<file path="src/rtl/mem_access_wb_pkg.sv">
// mem_access_wb_pkg: shared FSM states, MEM/WB writeback bundle and bubble constant
package mem_access_wb_pkg;
  localparam int PKG_DATA_W = 32;
  localparam int PKG_RD_W   = 5;
  typedef enum logic [1:0] {IDLE, REQ, WAIT, DONE} state_t;
  typedef struct packed {
    logic                  reg_write;
    logic                  mem_to_reg;
    logic [PKG_DATA_W-1:0] read_data;
    logic [PKG_DATA_W-1:0] alu_data;
    logic [PKG_RD_W-1:0]   rd;
  } mem_wb_t;
  localparam mem_wb_t MEM_WB_BUBBLE = '0;
endpackage

</file>
<file path="src/rtl/mem_access_wb_mem_wb_reg.sv">
// mem_wb_reg: MEM/WB pipeline register; loads i_d each edge, or a bubble when i_bubble
// Ports: clk_i/rst_i (async active-low), i_bubble, i_d (next bundle), o_q (registered bundle)
module mem_wb_reg
  import mem_access_wb_pkg::*;
(
  input  logic    clk_i,
  input  logic    rst_i,
  input  logic    i_bubble,
  input  mem_wb_t i_d,
  output mem_wb_t o_q
);
  mem_wb_t r_q;
  always_ff @(posedge clk_i or negedge rst_i)
    if (!rst_i) r_q <= MEM_WB_BUBBLE;
    else        r_q <= i_bubble ? MEM_WB_BUBBLE : i_d;
  assign o_q = r_q;
endmodule

</file>
<file path="src/rtl/mem_access_wb.sv">
// mem_access_wb: MEM stage with req/gnt + rvalid data-memory handshake, stall, timeout and MEM/WB register
// Ports: clk_i/rst_i (async active-low); EX/MEM inputs RegWrite/MemtoReg/MemRead/MemWrite/data/Writedata/rd;
//        stall_o to upstream; dmem_* request/response channel; MEM/WB outputs; sticky dmem_err_o
module mem_access_wb
  import mem_access_wb_pkg::*;
#(
  parameter int DATA_W  = PKG_DATA_W,
  parameter int RD_W    = PKG_RD_W,
  parameter int TIMEOUT = 255
)(
  input  logic              clk_i,
  input  logic              rst_i,
  input  logic              RegWrite_i,
  input  logic              MemtoReg_i,
  input  logic              MemRead_i,
  input  logic              MemWrite_i,
  input  logic [DATA_W-1:0] data_i,
  input  logic [DATA_W-1:0] Writedata_i,
  input  logic [RD_W-1:0]   rd_i,
  output logic              stall_o,
  output logic              dmem_req_o,
  output logic              dmem_we_o,
  output logic [DATA_W-1:0] dmem_addr_o,
  output logic [DATA_W-1:0] dmem_wdata_o,
  input  logic              dmem_gnt_i,
  input  logic              dmem_rvalid_i,
  input  logic [DATA_W-1:0] dmem_rdata_i,
  output logic              RegWrite_o,
  output logic              MemtoReg_o,
  output logic [DATA_W-1:0] ReadData_o,
  output logic [DATA_W-1:0] ALUdata_o,
  output logic [RD_W-1:0]   rd_o,
  output logic              dmem_err_o
);
  localparam int CNT_W = $clog2(TIMEOUT + 1);
  state_t            r_state, w_next;
  logic [CNT_W-1:0]  r_cnt;
  logic              r_we, r_err;
  logic [DATA_W-1:0] r_addr, r_wdata, r_rdata, w_cap_data;
  logic              w_mem_op, w_timeout, w_stall, w_latch, w_cap, w_abort, w_bubble;
  mem_wb_t           w_wb, w_q;
  assign w_mem_op  = MemRead_i | MemWrite_i;
  // the current REQ/WAIT cycle is the TIMEOUT-th one spent on this access
  assign w_timeout = r_cnt == CNT_W'(TIMEOUT - 1);
  always_comb begin
    w_next     = r_state;
    w_stall    = 1'b1;
    w_latch    = 1'b0;
    w_cap      = 1'b0;
    w_cap_data = '0;
    w_abort    = 1'b0;
    w_bubble   = 1'b1;
    case (r_state)
      IDLE: begin
        w_stall  = w_mem_op;
        w_latch  = w_mem_op;
        w_bubble = w_mem_op;
        w_next   = w_mem_op ? REQ : IDLE;
      end
      REQ:
        if (dmem_gnt_i && dmem_rvalid_i) begin
          w_cap      = 1'b1;
          w_cap_data = r_we ? '0 : dmem_rdata_i;
          w_next     = DONE;
        end else if (w_timeout) begin
          w_cap   = 1'b1;
          w_abort = 1'b1;
          w_next  = DONE;
        end else if (dmem_gnt_i) w_next = WAIT;
      WAIT:
        if (dmem_rvalid_i) begin
          w_cap      = 1'b1;
          w_cap_data = r_we ? '0 : dmem_rdata_i;
          w_next     = DONE;
        end else if (w_timeout) begin
          w_cap   = 1'b1;
          w_abort = 1'b1;
          w_next  = DONE;
        end
      default: begin
        w_stall  = 1'b0;
        w_bubble = 1'b0;
        w_next   = IDLE;
      end
    endcase
    w_wb.reg_write  = RegWrite_i;
    w_wb.mem_to_reg = MemtoReg_i;
    w_wb.read_data  = (r_state == DONE) ? r_rdata : '0;
    w_wb.alu_data   = data_i;
    w_wb.rd         = rd_i;
  end
  always_ff @(posedge clk_i or negedge rst_i)
    if (!rst_i) begin
      r_state <= IDLE;
      r_cnt   <= '0;
      r_we    <= 1'b0;
      r_addr  <= '0;
      r_wdata <= '0;
      r_rdata <= '0;
      r_err   <= 1'b0;
    end else begin
      r_state <= w_next;
      r_cnt   <= ((r_state == REQ || r_state == WAIT) && w_next != DONE) ? r_cnt + CNT_W'(1) : '0;
      if (w_latch) begin
        r_addr  <= data_i;
        r_wdata <= Writedata_i;
        r_we    <= MemWrite_i;
      end
      if (w_cap) r_rdata <= w_cap_data;
      if (w_abort) r_err <= 1'b1;
    end
  mem_wb_reg u_mem_wb_reg (
    .clk_i    (clk_i),
    .rst_i    (rst_i),
    .i_bubble (w_bubble),
    .i_d      (w_wb),
    .o_q      (w_q)
  );
  // stall is combinational in IDLE, so it is gated by reset to drop immediately
  assign stall_o      = rst_i & w_stall;
  assign dmem_req_o   = r_state == REQ;
  assign dmem_we_o    = r_we;
  assign dmem_addr_o  = r_addr;
  assign dmem_wdata_o = r_wdata;
  assign dmem_err_o   = r_err;
  assign RegWrite_o   = w_q.reg_write;
  assign MemtoReg_o   = w_q.mem_to_reg;
  assign ReadData_o   = w_q.read_data;
  assign ALUdata_o    = w_q.alu_data;
  assign rd_o         = w_q.rd;
endmodule

</file>
<file path="config.mk">
export PLATFORM = ihp-sg13g2
export DESIGN_NAME = mem_access_wb
export DESIGN_NICKNAME = d
export VERILOG_FILES = /design/src/rtl/mem_access_wb_pkg.sv /design/src/rtl/mem_access_wb_mem_wb_reg.sv /design/src/rtl/mem_access_wb.sv
export SDC_FILE = /design/constraint.sdc
export NUM_CORES = 1
export LEC_CHECK = 0
export ABC_AREA = 1
export BUFFER_PORTS_ARGS = -buffer_cell sg13g2_buf_2
export CAP_MARGIN = 20
export CELL_PAD_IN_SITES_DETAIL_PLACEMENT = 0
export CELL_PAD_IN_SITES_GLOBAL_PLACEMENT = 2
export CORE_MARGIN = 24
export CORE_UTILIZATION = 36
export CTS_CLUSTER_DIAMETER = 40
export DETAILED_ROUTE_END_ITERATION = 16
export GPL_TIMING_DRIVEN = 0
export PLACE_DENSITY_LB_ADDON = 0.05
export SYNTH_ARGS = -nofsm -noshare
export SYNTH_HDL_FRONTEND = slang
export SYNTH_SLANG_ARGS = --single-unit
</file>
<file path="constraint.sdc">
create_clock -name clk_i -period 1.86 [get_ports clk_i]
set_input_delay 0.093 -clock clk_i [delete_from_list [all_inputs] [get_ports clk_i]]
set_output_delay 0.093 -clock clk_i [all_outputs]
set_load 0.01 [all_outputs]
</file>
Word-level counts from Yosys, hierarchy flattened

Cells that the tools add are included.

Register bits after elaboration: 179
Input bits: 109
Output and inout bits: 139
Word-level logic and storage cells: 48

Add/sub/neg operators: 1
Eq/ne operators: 5
Multiplexer cells: 23
Bitwise gates (word level): 2
Reduce and logical (&&, ||, !) cells: 5

Operators with widths:

| cell                | number |
|---|---|
| $mux 32             | 4 |
| $mux 71             | 1 |
| $pmux 32 s2         | 1 |
| $mux 2              | 5 |
| $add 8x1->8 const B | 1 |
| $eq 8x8->1 const B  | 1 |
| $mux 8              | 1 |
| $mux 1              | 7 |
| $pmux 1 s2          | 3 |
| $pmux 2 s3          | 1 |
| $eq 2x2->1 const B  | 2 |
| $eq 2x1->1 const B  | 1 |
| $logic_and 1x1->1   | 2 |
| $logic_not 2->1     | 1 |
| $ne 2x2->1 const B  | 1 |
| $reduce_or 2->1     | 1 |
| $and 1x1->1         | 1 |
| $logic_or 1x1->1    | 1 |
| $or 1x1->1          | 1 |

Longest topological paths before layout

Gate-level depths: netlist of the first run.

Depth after elaboration: 7
Gate-level depth with buffers: 10
Depth with buffers taken out: 9

By module

From an unflattened synthesis of the first run, not the netlist that was laid out.

Cells, all modules: 594
Area total of the unflattened synthesis: 13216.1 µm²

Modules (own cells, without submodules):

| module        | times used | cells each | area an instance (µm²) | sequential area each (µm²) |
|---|---|---|---|---|
| mem_access_wb | 1          | 373        | 8219.2                 | 5290.8 |
| mem_wb_reg    | 1          | 221        | 4996.9                 | 3478.2 |

Least setup slack after synthesis of the first run

No wires, ideal clock.

Path type: flip-flop to flip-flop
Start point: register r_state[1]
End point: register r_rdata[10]
Setup time: 0.119 ns
Arrival: 0.899 ns
Slack: 0.843 ns
Stages on the path, launching flop included: 8
Cell sequence: dfrbpq_1 > xor2_1 > nand3_1 > nand2_1 > nand2_2 > buf_4 > nand2_1 > nand2_1

Word-level cells in the longest chain between the ends: 2
Elaborated cells on any way between the ends: 4
Those cells by class: 2 x eq/ne; 2 x mux

Ends and longest elaborated chain:

| what                                      | RTL line             | RTL |
|---|---|---|
| start, declared                           | mem_access_wb.sv:36  | `state_t r_state, w_next;` |
| start signal, assigned                    | mem_access_wb.sv:102 | `r_state <= w_next;` |
| $eq 2x2->1 or $eq 2x1->1 (tied branches)  | mem_access_wb.sv:53  | `case (r_state)` |
| $pmux 32 s2 or $pmux 1 s2 (tied branches) | mem_access_wb.sv:53  |  |
| end signal, assigned                      | mem_access_wb.sv:109 | `if (w_cap) r_rdata <= w_cap_data;` |
| end, declared                             | mem_access_wb.sv:39  | `logic [DATA_W-1:0] r_addr, r_wdata, r_rdata, w_cap_data;` |

Several ways; a longest one is shown, not always the timed one.
A chain may end at the register's enable or synchronous reset.

Worst setup path after layout of the first run

Start point: register r_state[1]
End point: register u_mem_wb_reg.r_q, in the netlist u_mem_wb_reg.o_q[32]

Word-level cells in the longest chain between the ends: 4
Elaborated cells on any way between the ends: 6
Those cells by class: 2 x eq/ne; 2 x mux; 2 x reduce/logical

Ends and longest elaborated chain:

| what                                     | RTL line                       | RTL |
|---|---|---|
| $eq 2x1->1 or $eq 2x2->1 (tied branches) | mem_access_wb.sv:53            |  |
| $reduce_or 2->1 (no line)                | -                              |  |
| $pmux 1 s2 *                             | mem_access_wb.sv:53            |  |
| $mux 71 *                                | mem_access_wb_mem_wb_reg.sv:15 | `else r_q <= i_bubble ? MEM_WB_BUBBLE : i_d;` |
| end signal, assigned                     | mem_access_wb_mem_wb_reg.sv:15 |  |
| end, declared                            | mem_access_wb_mem_wb_reg.sv:12 | `mem_wb_t r_q;` |

Mark *: on every way between the ends. The rest lies on a longest branch, timed or not.

==> results of run 1 <==
-- kinds of logic (layout without fill, tap and decap cells) --
group                     Yosys count  in the layout
and+or+nand+nor                   238            238
DFF                               179            179
buffers and inverters              64            536
AOI/OAI and AO/OA                  37             37
muxes                              33             33
xor gates and xnor gates            6              6
-- routing by layer --
| layer | track usage [%] | wire [µm] | up-vias |
|---|---|---|---|
| Metal1 | - | - | 2836 |
| Metal2 | 18.4 | 16400 | 2493 |
| Metal3 | 13.0 | 14600 | 34 |
| Metal4 | 0.0970 | 220 | 2 |
| Metal5 | 0 | 65 | - |
-- path summary, 6_finish.rpt --
kind | startpoint | to | slack, ns
max | r_state[1]$_DFF_PN0_ | u_mem_wb_reg.o_q[32]$_DFF_PN0_ | 0.26
min | dmem_gnt_i | r_state[1]$_DFF_PN0_ | 0.03
max reg2reg | r_state[1]$_DFF_PN0_ | u_mem_wb_reg.o_q[32]$_DFF_PN0_ | 0.26
min reg2reg | r_rdata[9]$_DFFE_PN0P_ | u_mem_wb_reg.o_q[46]$_DFF_PN0_ | 0.27
max in group asynchronous | rst_i | u_mem_wb_reg.o_q[42]$_DFF_PN0_ | 1.21
min in group asynchronous | rst_i | u_mem_wb_reg.o_q[26]$_DFF_PN0_ | 0.09
-- cells in the final DEF (no fill, tap or decap) --
cell type / instances
xnor2_1: 4
nand3_1: 3
buf_2: 251
o21ai_1: 35
nor3_2: 1
nor2_1: 44
dlygate4sd3_1: 106
mux2_1: 33
buf_8: 33
nor3_1: 1
nand2_1: 139
nand2b_1: 5
nand2_2: 2
xor2_1: 2
inv_1: 53
buf_1: 73
buf_4: 4
buf_16: 16
nor2b_1: 42
dfrbpq_1: 179
a21oi_1: 2
nand4_1: 1
-- through the flow --
step | setup TNS, ns | util (%) | hold slack, ns | worst slack (ns)
CTS | 0 | 55.4 | 0.00399 | 0.105
floorplan | 0 | - | 0.183 | 0.843
global placement | -105.56 | 44.0 | 0.248 | -0.656
finish | 0 | 55.5 | 0.0282 | 0.264
global route | 0 | 55.5 | 0.0416 | 0.0309
detailed placement | -0.622 | 45.3 | 0.249 | -0.0480
-- power groups by stage --
| stage | Clock, W | Combinational, W | Sequential (W) |
|---|---|---|---|
| finish | 0.00381 | 0.00350 | 0.00769 |
| global route | 0.00403 | 0.00389 | 0.00780 |
| CTS | 0.00387 | 0.00358 | 0.00770 |
| detailed placement | 0 | 0.00342 | 0.00774 |
| global placement | 0 | 0.00323 | 0.00774 |
| floorplan | 0 | 0.00136 | 0.00793 |
-- flip-flops by register name (all words and copies together), names as in the netlist --
register,count
dmem_wdata_o,32
dmem_err_o,1
r_cnt,8
r_state,2
dmem_we_o,1
r_rdata,32
u_mem_wb_reg.o_q,71
dmem_addr_o,32
-- final cells by class --
class | instances | area share, %
Clock inverter | 13 | 0.393
Sequential cell | 179 | 48.7
Buffer | 24 | 1.11
Inverter | 40 | 1.21
Timing Repair Buffer | 410 | 24.4
Multi-Input combinational cell | 314 | 15.9
Clock buffer | 49 | 8.35
-- critical path, cell delays in order, from the launching register on --
cell and delay, ns:
dfrbpq_1 0.23, nor2_1 0.07, o21ai_1 0.04, buf_2 0.13
buf_4 0.15, nor2b_1 0.15, inv_1 0.10, buf_1 0.11
buf_1 0.15, buf_2 0.13, buf_2 0.13, nor2_1 0.07
-- repair_timing --
action | CTS | global route
endpoints found under the setup margin | 25 | 8
endpoints found under the hold margin | 137 | 0
gates resized for setup | 2 | 2
hold buffers | 106 | 0
cloned | 0 | 0
==> results.cfg, run 1 <==
[route]
first_pass_iters = 4
drt-total-wl_um = 31300
vias = 5365
ant_nets = 0
drc = 0
wl_per_cell_um = 30.4
viasPerCell = 5.21
drt_iter0_drc = 191

[run_status]
status = finished with violations
violations = max-fanout violations

[clock_network]
cts_buffers = 49
clk_latency_ns = 0.37
cts_setup_buffers = 0
cts.clk_slew.worst_paths_ns = 0.03
cts_root_buffer = buf_8
h-tree-depth = 5
clockBufferDepth = 3
clock-sinks = 179
tritoncts = built

[die]
tap-cell-count = 0
initial_utilization_pct = 37.1
die_h_um = 231
core.rowCount = 47
fp.dieArea_um2 = 53300
io_pins = 248
core_area_um2 = 32500
dieWidth_um = 231

[worst_setup_path]
endpoint_kind = register
arrival_ns = 1.84
cp_max_fo = 8
crit_type = register to register
cp.required_ns = 2.10
cp-start-kind = register
rr_worst_depth = 11

[grt]
grt_pass1_vias = 5951
gr-usage-all-layers_pct = 7.74
grt_overflow_total = 0
antenna_found_initial = 0
grt_first_pass_wirelength_um = 46300
grt_max_degree = 17

[pwr]
clkPwrFrac_pct = 25.4
swShare_pct = 23.3
pwr-share-comb_pct = 23.4
power_switching_w = 0.00349
internal_power_w = 0.0115
p_per_area_nw_per_um2 = 833
vdd_drop_max_mv = 18.6
power.leakage_nw = 1060
seq_power_share_pct = 51.3
total_power_w = 0.0150

[timing]
hold_violations = 0
max_slew.worst_pin.slew_ns = 0.329
max_freq_mhz = 627
rsz0062_at_grt = false
drv_fanout = 1
min_period_ns = 1.60
finalMaxSlewViolations = 0
setup_viol = 0
relSlewSlack_pct = 86.9
post-route-period-util_pct = 85.8
finalClockSkew_ns = 0.00379

[final_layout]
multi_input_area_um2 = 2860
drive_gt1_share_pct = 29.8
regArea_um2 = 8770
area_delta_synth_final_pct = 49.6
antenna_cells = 0
final_nets = 1127
fillers = 1729
instances_no_fill = 1029
final_area_um2 = 18000

[yosys]
synthFlopType = dfrbpq_1
synthTopCellsByCount = 179 x dfrbpq_1, 139 x nand2_1, 44 x nor2_1
yosysTopAreaCellShare_pct = 72.8
synth_area_leaders = dfrbpq_1 73%, nand2_1 8.4%, mux2_1 5.0%, nor2b_1 3.2%, nor2_1 2.7%
yosysWarnings = 1
ys_types = 19
synth_xor_area_share_pct = 0.723
synthCells = 557
syn_area_um2 = 12000
synth_area_per_cell_um2 = 21.6
ys_seq_area_share_pct = 72.8
synthSimpleGateAreaFrac_pct = 15.3
synth.most_common_cell = dfrbpq_1
ys_ff_latch = 179
synth-compound-area-share_pct = 2.79
synth_top_area_cell = dfrbpq_1
synthMuxAreaShare_pct = 4.97
syn-num-nets = 666
synth_comb_area_leader = simple AND/OR/NAND/NOR gates

[placed_design]
dpl_cell_area_um2 = 14700
hpwl_um = 24200
dp.cells = 861
numPortBuffers = 247
gp_congestion = 0.608

[hold_path]
worstHoldPathType = input pin to register
min_delay_path_depth = 4

[run]
max_cap_viol_count = 0
(Power assumes the default switching activity.)
==> run 2: changes to the inputs <==
--- a/config.mk
+++ b/config.mk
@@ -11,11 +11,12 @@
 export CELL_PAD_IN_SITES_DETAIL_PLACEMENT = 0
 export CELL_PAD_IN_SITES_GLOBAL_PLACEMENT = 2
 export CORE_MARGIN = 24
-export CORE_UTILIZATION = 36
+export CORE_UTILIZATION = 38
 export CTS_CLUSTER_DIAMETER = 40
 export DETAILED_ROUTE_END_ITERATION = 16
 export GPL_TIMING_DRIVEN = 0
 export PLACE_DENSITY_LB_ADDON = 0.05
 export SYNTH_ARGS = -nofsm -noshare
 export SYNTH_HDL_FRONTEND = slang
+export SYNTH_HIERARCHICAL = 1
 export SYNTH_SLANG_ARGS = --single-unit
==> run 2 against run 1 <==
- the flow still finishes with violations (max-fanout violations)
- clock skew rose by 0.0021 ns
- clock-buffer cell count did not move
- sequential share of layout area fell by 2.9 points
- power rose by 5.0%
- largest cell class unchanged
- flip-flop and latch count did not move
- register-to-register slack barely moved
- non-clock buffer count fell by 2
- die area rose by 3.1%
- synthesized area rose by 9.7%
- hold slack improved by 0.043 ns
==> results.cfg, run 2 <==
[yosys]
syn-num-nets = 703
yosysWarnings = 4
synth.most_common_cell = dfrbpq_1
ys_types = 24
synth_area_leaders = dfrbpq_1 66%, mux2_1 8.9%, nor2_2 5.9%, nand2_1 5.4%, inv_1 3.0%
synthTopCellsByCount = 179 x dfrbpq_1, 98 x nand2_1, 74 x inv_1
ys_seq_area_share_pct = 66.4
synth_area_per_cell_um2 = 22.2
synth_top_area_cell = dfrbpq_1
syn_area_um2 = 13200
ys_ff_latch = 179
synthFlopType = dfrbpq_1
yosysTopAreaCellShare_pct = 66.4
synthCells = 594

[worst_setup_path]
crit_path_cell_trace = nor2_1, o21ai_1, buf_1, buf_2, buf_2, nand2_1, and2_1, buf_2
cp-startpoint = r_state[0]$_DFF_PN0_
crit_type = register to output pin
cpPeakStageDelay_ns = 0.24
r2r_start = r_state[0]$_DFF_PN0_
crit_family = buffers and inverters
cp_max_fo = 8
crit_slowest_cell = dfrbpq_1
path_common_cell = buf_2
arrival_ns = 1.51
crit_buf_inv = 4
cp.required_ns = 1.77
endpoint_kind = output pin
cp-start-kind = register
rrSetupSlack_ns = 0.27

[route]
wl_per_cell_um = 30.3
ant_nets = 0
drt-total-wl_um = 32200
vias = 5430
viasPerCell = 5.11
drc = 0
drt_iter0_drc = 190
first_pass_iters = 5

[grt]
grt_max_degree = 17
grt_pass1_vias = 6057
gr-usage-all-layers_pct = 7.73
antenna_found_initial = 0
grt_first_pass_wirelength_um = 46900
grt_overflow_total = 0

[timing]
max_freq_mhz = 624
layout_setup_ws_ns = 0.256
setup_viol = 0
tns_ns = 0
min_period_ns = 1.60
relSlewSlack_pct = 77.7
rsz0062_at_grt = false
drv_fanout = 1
finalClockSkew_ns = 0.00594
hold_violations = 0
finalMaxSlewViolations = 0
max_slew.worst_pin.slew_ns = 0.559
post-route-period-util_pct = 86.2

[final_layout]
antenna_cells = 0
drive_gt1_share_pct = 38.1
final_area_um2 = 19100
layout_commonest_cell = buf_2
largest_reg_flops = 71
final_cell_mix = 253 x buf_2, 179 x dfrbpq_1, 105 x dlygate4sd3_1, 98 x nand2_1, 87 x inv_1
regArea_um2 = 8770
final_nets = 1161
fillers = 1728
area_delta_synth_final_pct = 44.9
instances_no_fill = 1063
multi_input_area_um2 = 3470

[die]
die_h_um = 234
dieWidth_um = 234
io_pins = 248
core.rowCount = 48
fp.dieArea_um2 = 55000
core_area_um2 = 33800
initial_utilization_pct = 39.1
tap-cell-count = 0

[pwr]
vdd_drop_max_mv = 6.22
total_power_w = 0.0158
p_per_area_nw_per_um2 = 823
power.leakage_nw = 1090

[clock_network]
cts_root_buffer = buf_8
tritoncts = built
cts.clk_slew.worst_paths_ns = 0.03
h-tree-depth = 5
cts_buffers = 49
clockBufferDepth = 3
clk_latency_ns = 0.37
clock-sinks = 179

[placed_design]
dp_slack_ns = 0.124
dpl_cell_area_um2 = 15900
hpwl_um = 24400
dp.cells = 896
gp_congestion = 0.615
numPortBuffers = 247

[hold_path]
worstHoldPathType = input pin to register
min_from = dmem_rvalid_i

[run_status]
violations = max-fanout violations
status = finished with violations

[run]
max_cap_viol_count = 0
==> run 2: changes by cell type after synthesis, sizes merged, moves of 5 or more <==
cell    change
mux2       +32
o21ai      -34
nand2b      -5
nand2      -29
inv        +35
nor2       +35
==> run 2: logic make-up after synthesis <==
kind of cell	after synthesis	share of synthesized area, %
buffers and inverters	100	7.41
xor gates and xnor gates	7	0.769
AOI/OAI and AO/OA	3	0.206
and+or+nand+nor	240	16.3
DFF	179	66.4
muxes	65	8.92
==> run 2: worst paths after layout <==
check | to | depth (start not counted)
setup / recovery | stall_o | 8
hold / removal | r_state[0]$_DFF_PN0_ | 5
setup reg to reg | u_mem_wb_reg/o_q[57]$_DFF_PN0_ | 10
hold reg to reg | r_rdata[5]$_DFFE_PN0P_ | 2
max in group asynchronous | u_mem_wb_reg/o_q[59]$_DFF_PN0_ | 5
min in group asynchronous | u_mem_wb_reg/o_q[16]$_DFF_PN0_ | 3
==> run 2: cell type report <==
cell class	count	share of cell area [%]
repair buffers	407	22.8
inverters	75	2.16
clock buffers	49	7.86
flip-flops and latches	179	45.8
clock inverters	13	0.370
plain buffers	25	2.96
multi-input cells	315	18.1
==> run 2: through the flow <==
stage	hold slack, ns	util, %
global route	0.0643	56.7
finish	0.0710	56.7
CTS	0.0469	56.7
floorplan	0.180	-
detailed placement	0.250	46.9
global placement	0.251	45.7
==> run 2: where the power goes <==
group / switching (W) / internal [W] / total (W)
logic: 0.00198 / 0.00232 / 0.00430
clock network: 0.00124 / 0.00257 / 0.00381
registers: 0.000400 / 0.00724 / 0.00764
==> run 2: tightest hold or removal path, stage by stage <==
cell,delay [ns]
buf_2,0.06
inv_1,0.06
nand2_1,0.05
nand2_1,0.05
nand3_1,0.06
==> run 2: what timing repair did <==
action / in CTS / in global routing
hold endpoints to repair: 137 / 0
endpoints found under the setup margin: 0 / 9
hold buffers: 105 / 0
resized for setup: 0 / 1
setup buffers: 0 / 0
==> run 2: layer usage <==
metal	routed length, µm	share of wire, %	track usage, %
Metal5	0	0	0
Metal4	222	0.69	0.103
Metal3	14300	44	12.3
Metal2	17600	55	19.2
==> run 3: changes to the inputs <==
--- a/config.mk
+++ b/config.mk
@@ -16,6 +16,7 @@
 export DETAILED_ROUTE_END_ITERATION = 16
 export GPL_TIMING_DRIVEN = 0
 export PLACE_DENSITY_LB_ADDON = 0.05
+export REMOVE_ABC_BUFFERS = 1
 export SYNTH_ARGS = -nofsm -noshare
 export SYNTH_HDL_FRONTEND = slang
 export SYNTH_HIERARCHICAL = 1
==> run 3 against run 2 <==
- the run still ends with max-fanout violations unresolved
- sequential power barely moved
- register-to-register slack improved by 0.03 ns
- global-route usage about the same
- combinational power down 12%
- clock-buffer cell count unchanged
- first-iteration DRC count grew 2.1%
- power shrank 3.3%
- maximum frequency increased by 1.5%
- worst setup slack better by 0.023 ns
==> results.cfg, run 3 (synthesized netlist as in run 2, its figures left out) <==
[final_layout]
area_delta_synth_final_pct = 41.6
final_nets = 1152
largest_reg_flops = 71
final_cell_mix = 250 x buf_2, 179 x dfrbpq_1, 105 x dlygate4sd3_1, 97 x nand2_1, 87 x inv_1
final_area_um2 = 18700
instances_no_fill = 1054
layout_commonest_cell = buf_2
antenna_cells = 0
drive_gt1_share_pct = 37.1

[grt]
grt_overflow_total = 0
antenna_found_initial = 0
grt_first_pass_wirelength_um = 46800
grt_pass1_vias = 6008
gr-usage-all-layers_pct = 7.69
grt_max_degree = 17

[die]
fp.dieArea_um2 = 55000
tap-cell-count = 0
initial_utilization_pct = 39.1
io_pins = 248
core.rowCount = 48
die_h_um = 234
dieWidth_um = 234
core_area_um2 = 33800

[route]
drt-total-wl_um = 32300
metal4_length_um = 83
vias = 5401
wl_metal3_um = 15300
drc = 0
viasPerCell = 5.12
wl_per_cell_um = 30.6
ant_nets = 0
drt_iter0_drc = 194
wl_metal2_um = 16900
first_pass_iters = 6

[clock_network]
cts_root_buffer = buf_8
tritoncts = built
clockBufferDepth = 3
clock-sinks = 179
clk_latency_ns = 0.37
cts_buffers = 49
cts.clk_slew.worst_paths_ns = 0.03
h-tree-depth = 5

[timing]
finalClockSkew_ns = 0.00488
relSlewSlack_pct = 88.3
post-route-period-util_pct = 85.0
max_slew.worst_pin.slew_ns = 0.294
hold_violations = 0
rsz0062_at_grt = false
max_freq_mhz = 633
drv_fanout = 1
min_period_ns = 1.58
finalMaxSlewViolations = 0
layout_setup_ws_ns = 0.280
setup_viol = 0
tns_ns = 0

[placed_design]
numPortBuffers = 247
gp_congestion = 0.598
hpwl_um = 24700
dp_slack_ns = -0.0500
dpl_cell_area_um2 = 15400
dp.cells = 888

[worst_setup_path]
endpoint_kind = output pin
cp.required_ns = 1.77
cp_max_fo = 8
crit_type = register to output pin
cp-start-kind = register
arrival_ns = 1.49

[run_status]
status = finished with violations
violations = max-fanout violations

[hold_path]
worstHoldPathType = input pin to register

[pwr]
power.leakage_nw = 1090
p_per_area_nw_per_um2 = 813
vdd_drop_max_mv = 10.3
total_power_w = 0.0152

[run]
max_cap_viol_count = 0
## run 3: changes by cell type in the layout (fill, tap and decap cells not counted), sizes merged
cell	change
buf	-9
## run 3: final cells by class
type                       instances  area (µm²)
fill                            1820       15100
multi-input combinational        315        3470
inverter                          75         414
clock inverter                    13        70.8
sequential                       179        8770
clock buffer                      49        1500
timing repair buffer             423        4490
## run 3: worst paths after layout
path / from / to / cells past startpoint / slack, ns
worst max-delay path: r_state[0]$_DFF_PN0_ / stall_o / 8 / 0.28
worst max register to register: r_state[0]$_DFF_PN0_ / r_cnt[1]$_DFF_PN0_ / 10 / 0.30
worst min register to register: r_rdata[9]$_DFFE_PN0P_ / r_rdata[9]$_DFFE_PN0P_ / 2 / 0.28
max in group asynchronous: rst_i / dmem_addr_o[27]$_DFFE_PN0P_ / 6 / 0.84
min in group asynchronous: rst_i / u_mem_wb_reg/o_q[22]$_DFF_PN0_ / 3 / 0.26
worst min-delay path: dmem_rvalid_i / r_state[0]$_DFF_PN0_ / 5 / 0.06
## run 3: per-stage QoR
| step | util (%) | hold WS (ns) |
|---|---|---|
| floorplan | - | 0.180 |
| detailed placement | 45.6 | 0.245 |
| finish | 55.4 | 0.0597 |
| global placement | 44.1 | 0.245 |
| CTS | 55.4 | 0.0332 |
| global route | 55.4 | 0.0391 |
## run 3: repair_timing
item,CTS,global route
endpoints found under the setup margin,9,9
gates resized for setup,6,2
setup buffers,0,1
hold endpoints to repair,137,0
hold buffers,105,0
## run 3: metal layers
| metal | GRT usage (%) | up-vias | share of wire (%) |
|---|---|---|---|
| Metal5 | 0 | - | 0 |
| Metal4 | 0 | 0 | 0.26 |
| Metal3 | 13.1 | 24 | 47 |
| Metal2 | 18.1 | 2503 | 52 |
| Metal1 | - | 2874 | - |
## run 3: power breakdown
group / internal (W) / switching [W]
sequential: 0.00724 / 0.000406
combinational: 0.00184 / 0.00193
clock: 0.00257 / 0.00123
total: 0.0117 / 0.00357
## run 3: critical path, cell delays in order, from the launching register on
cell and delay (ns):
dfrbpq_1 0.22, nor2_1 0.09, o21ai_1 0.08, buf_2 0.13
nand2_2 0.11, buf_4 0.16, buf_4 0.15, and2_1 0.10
buf_2 0.08
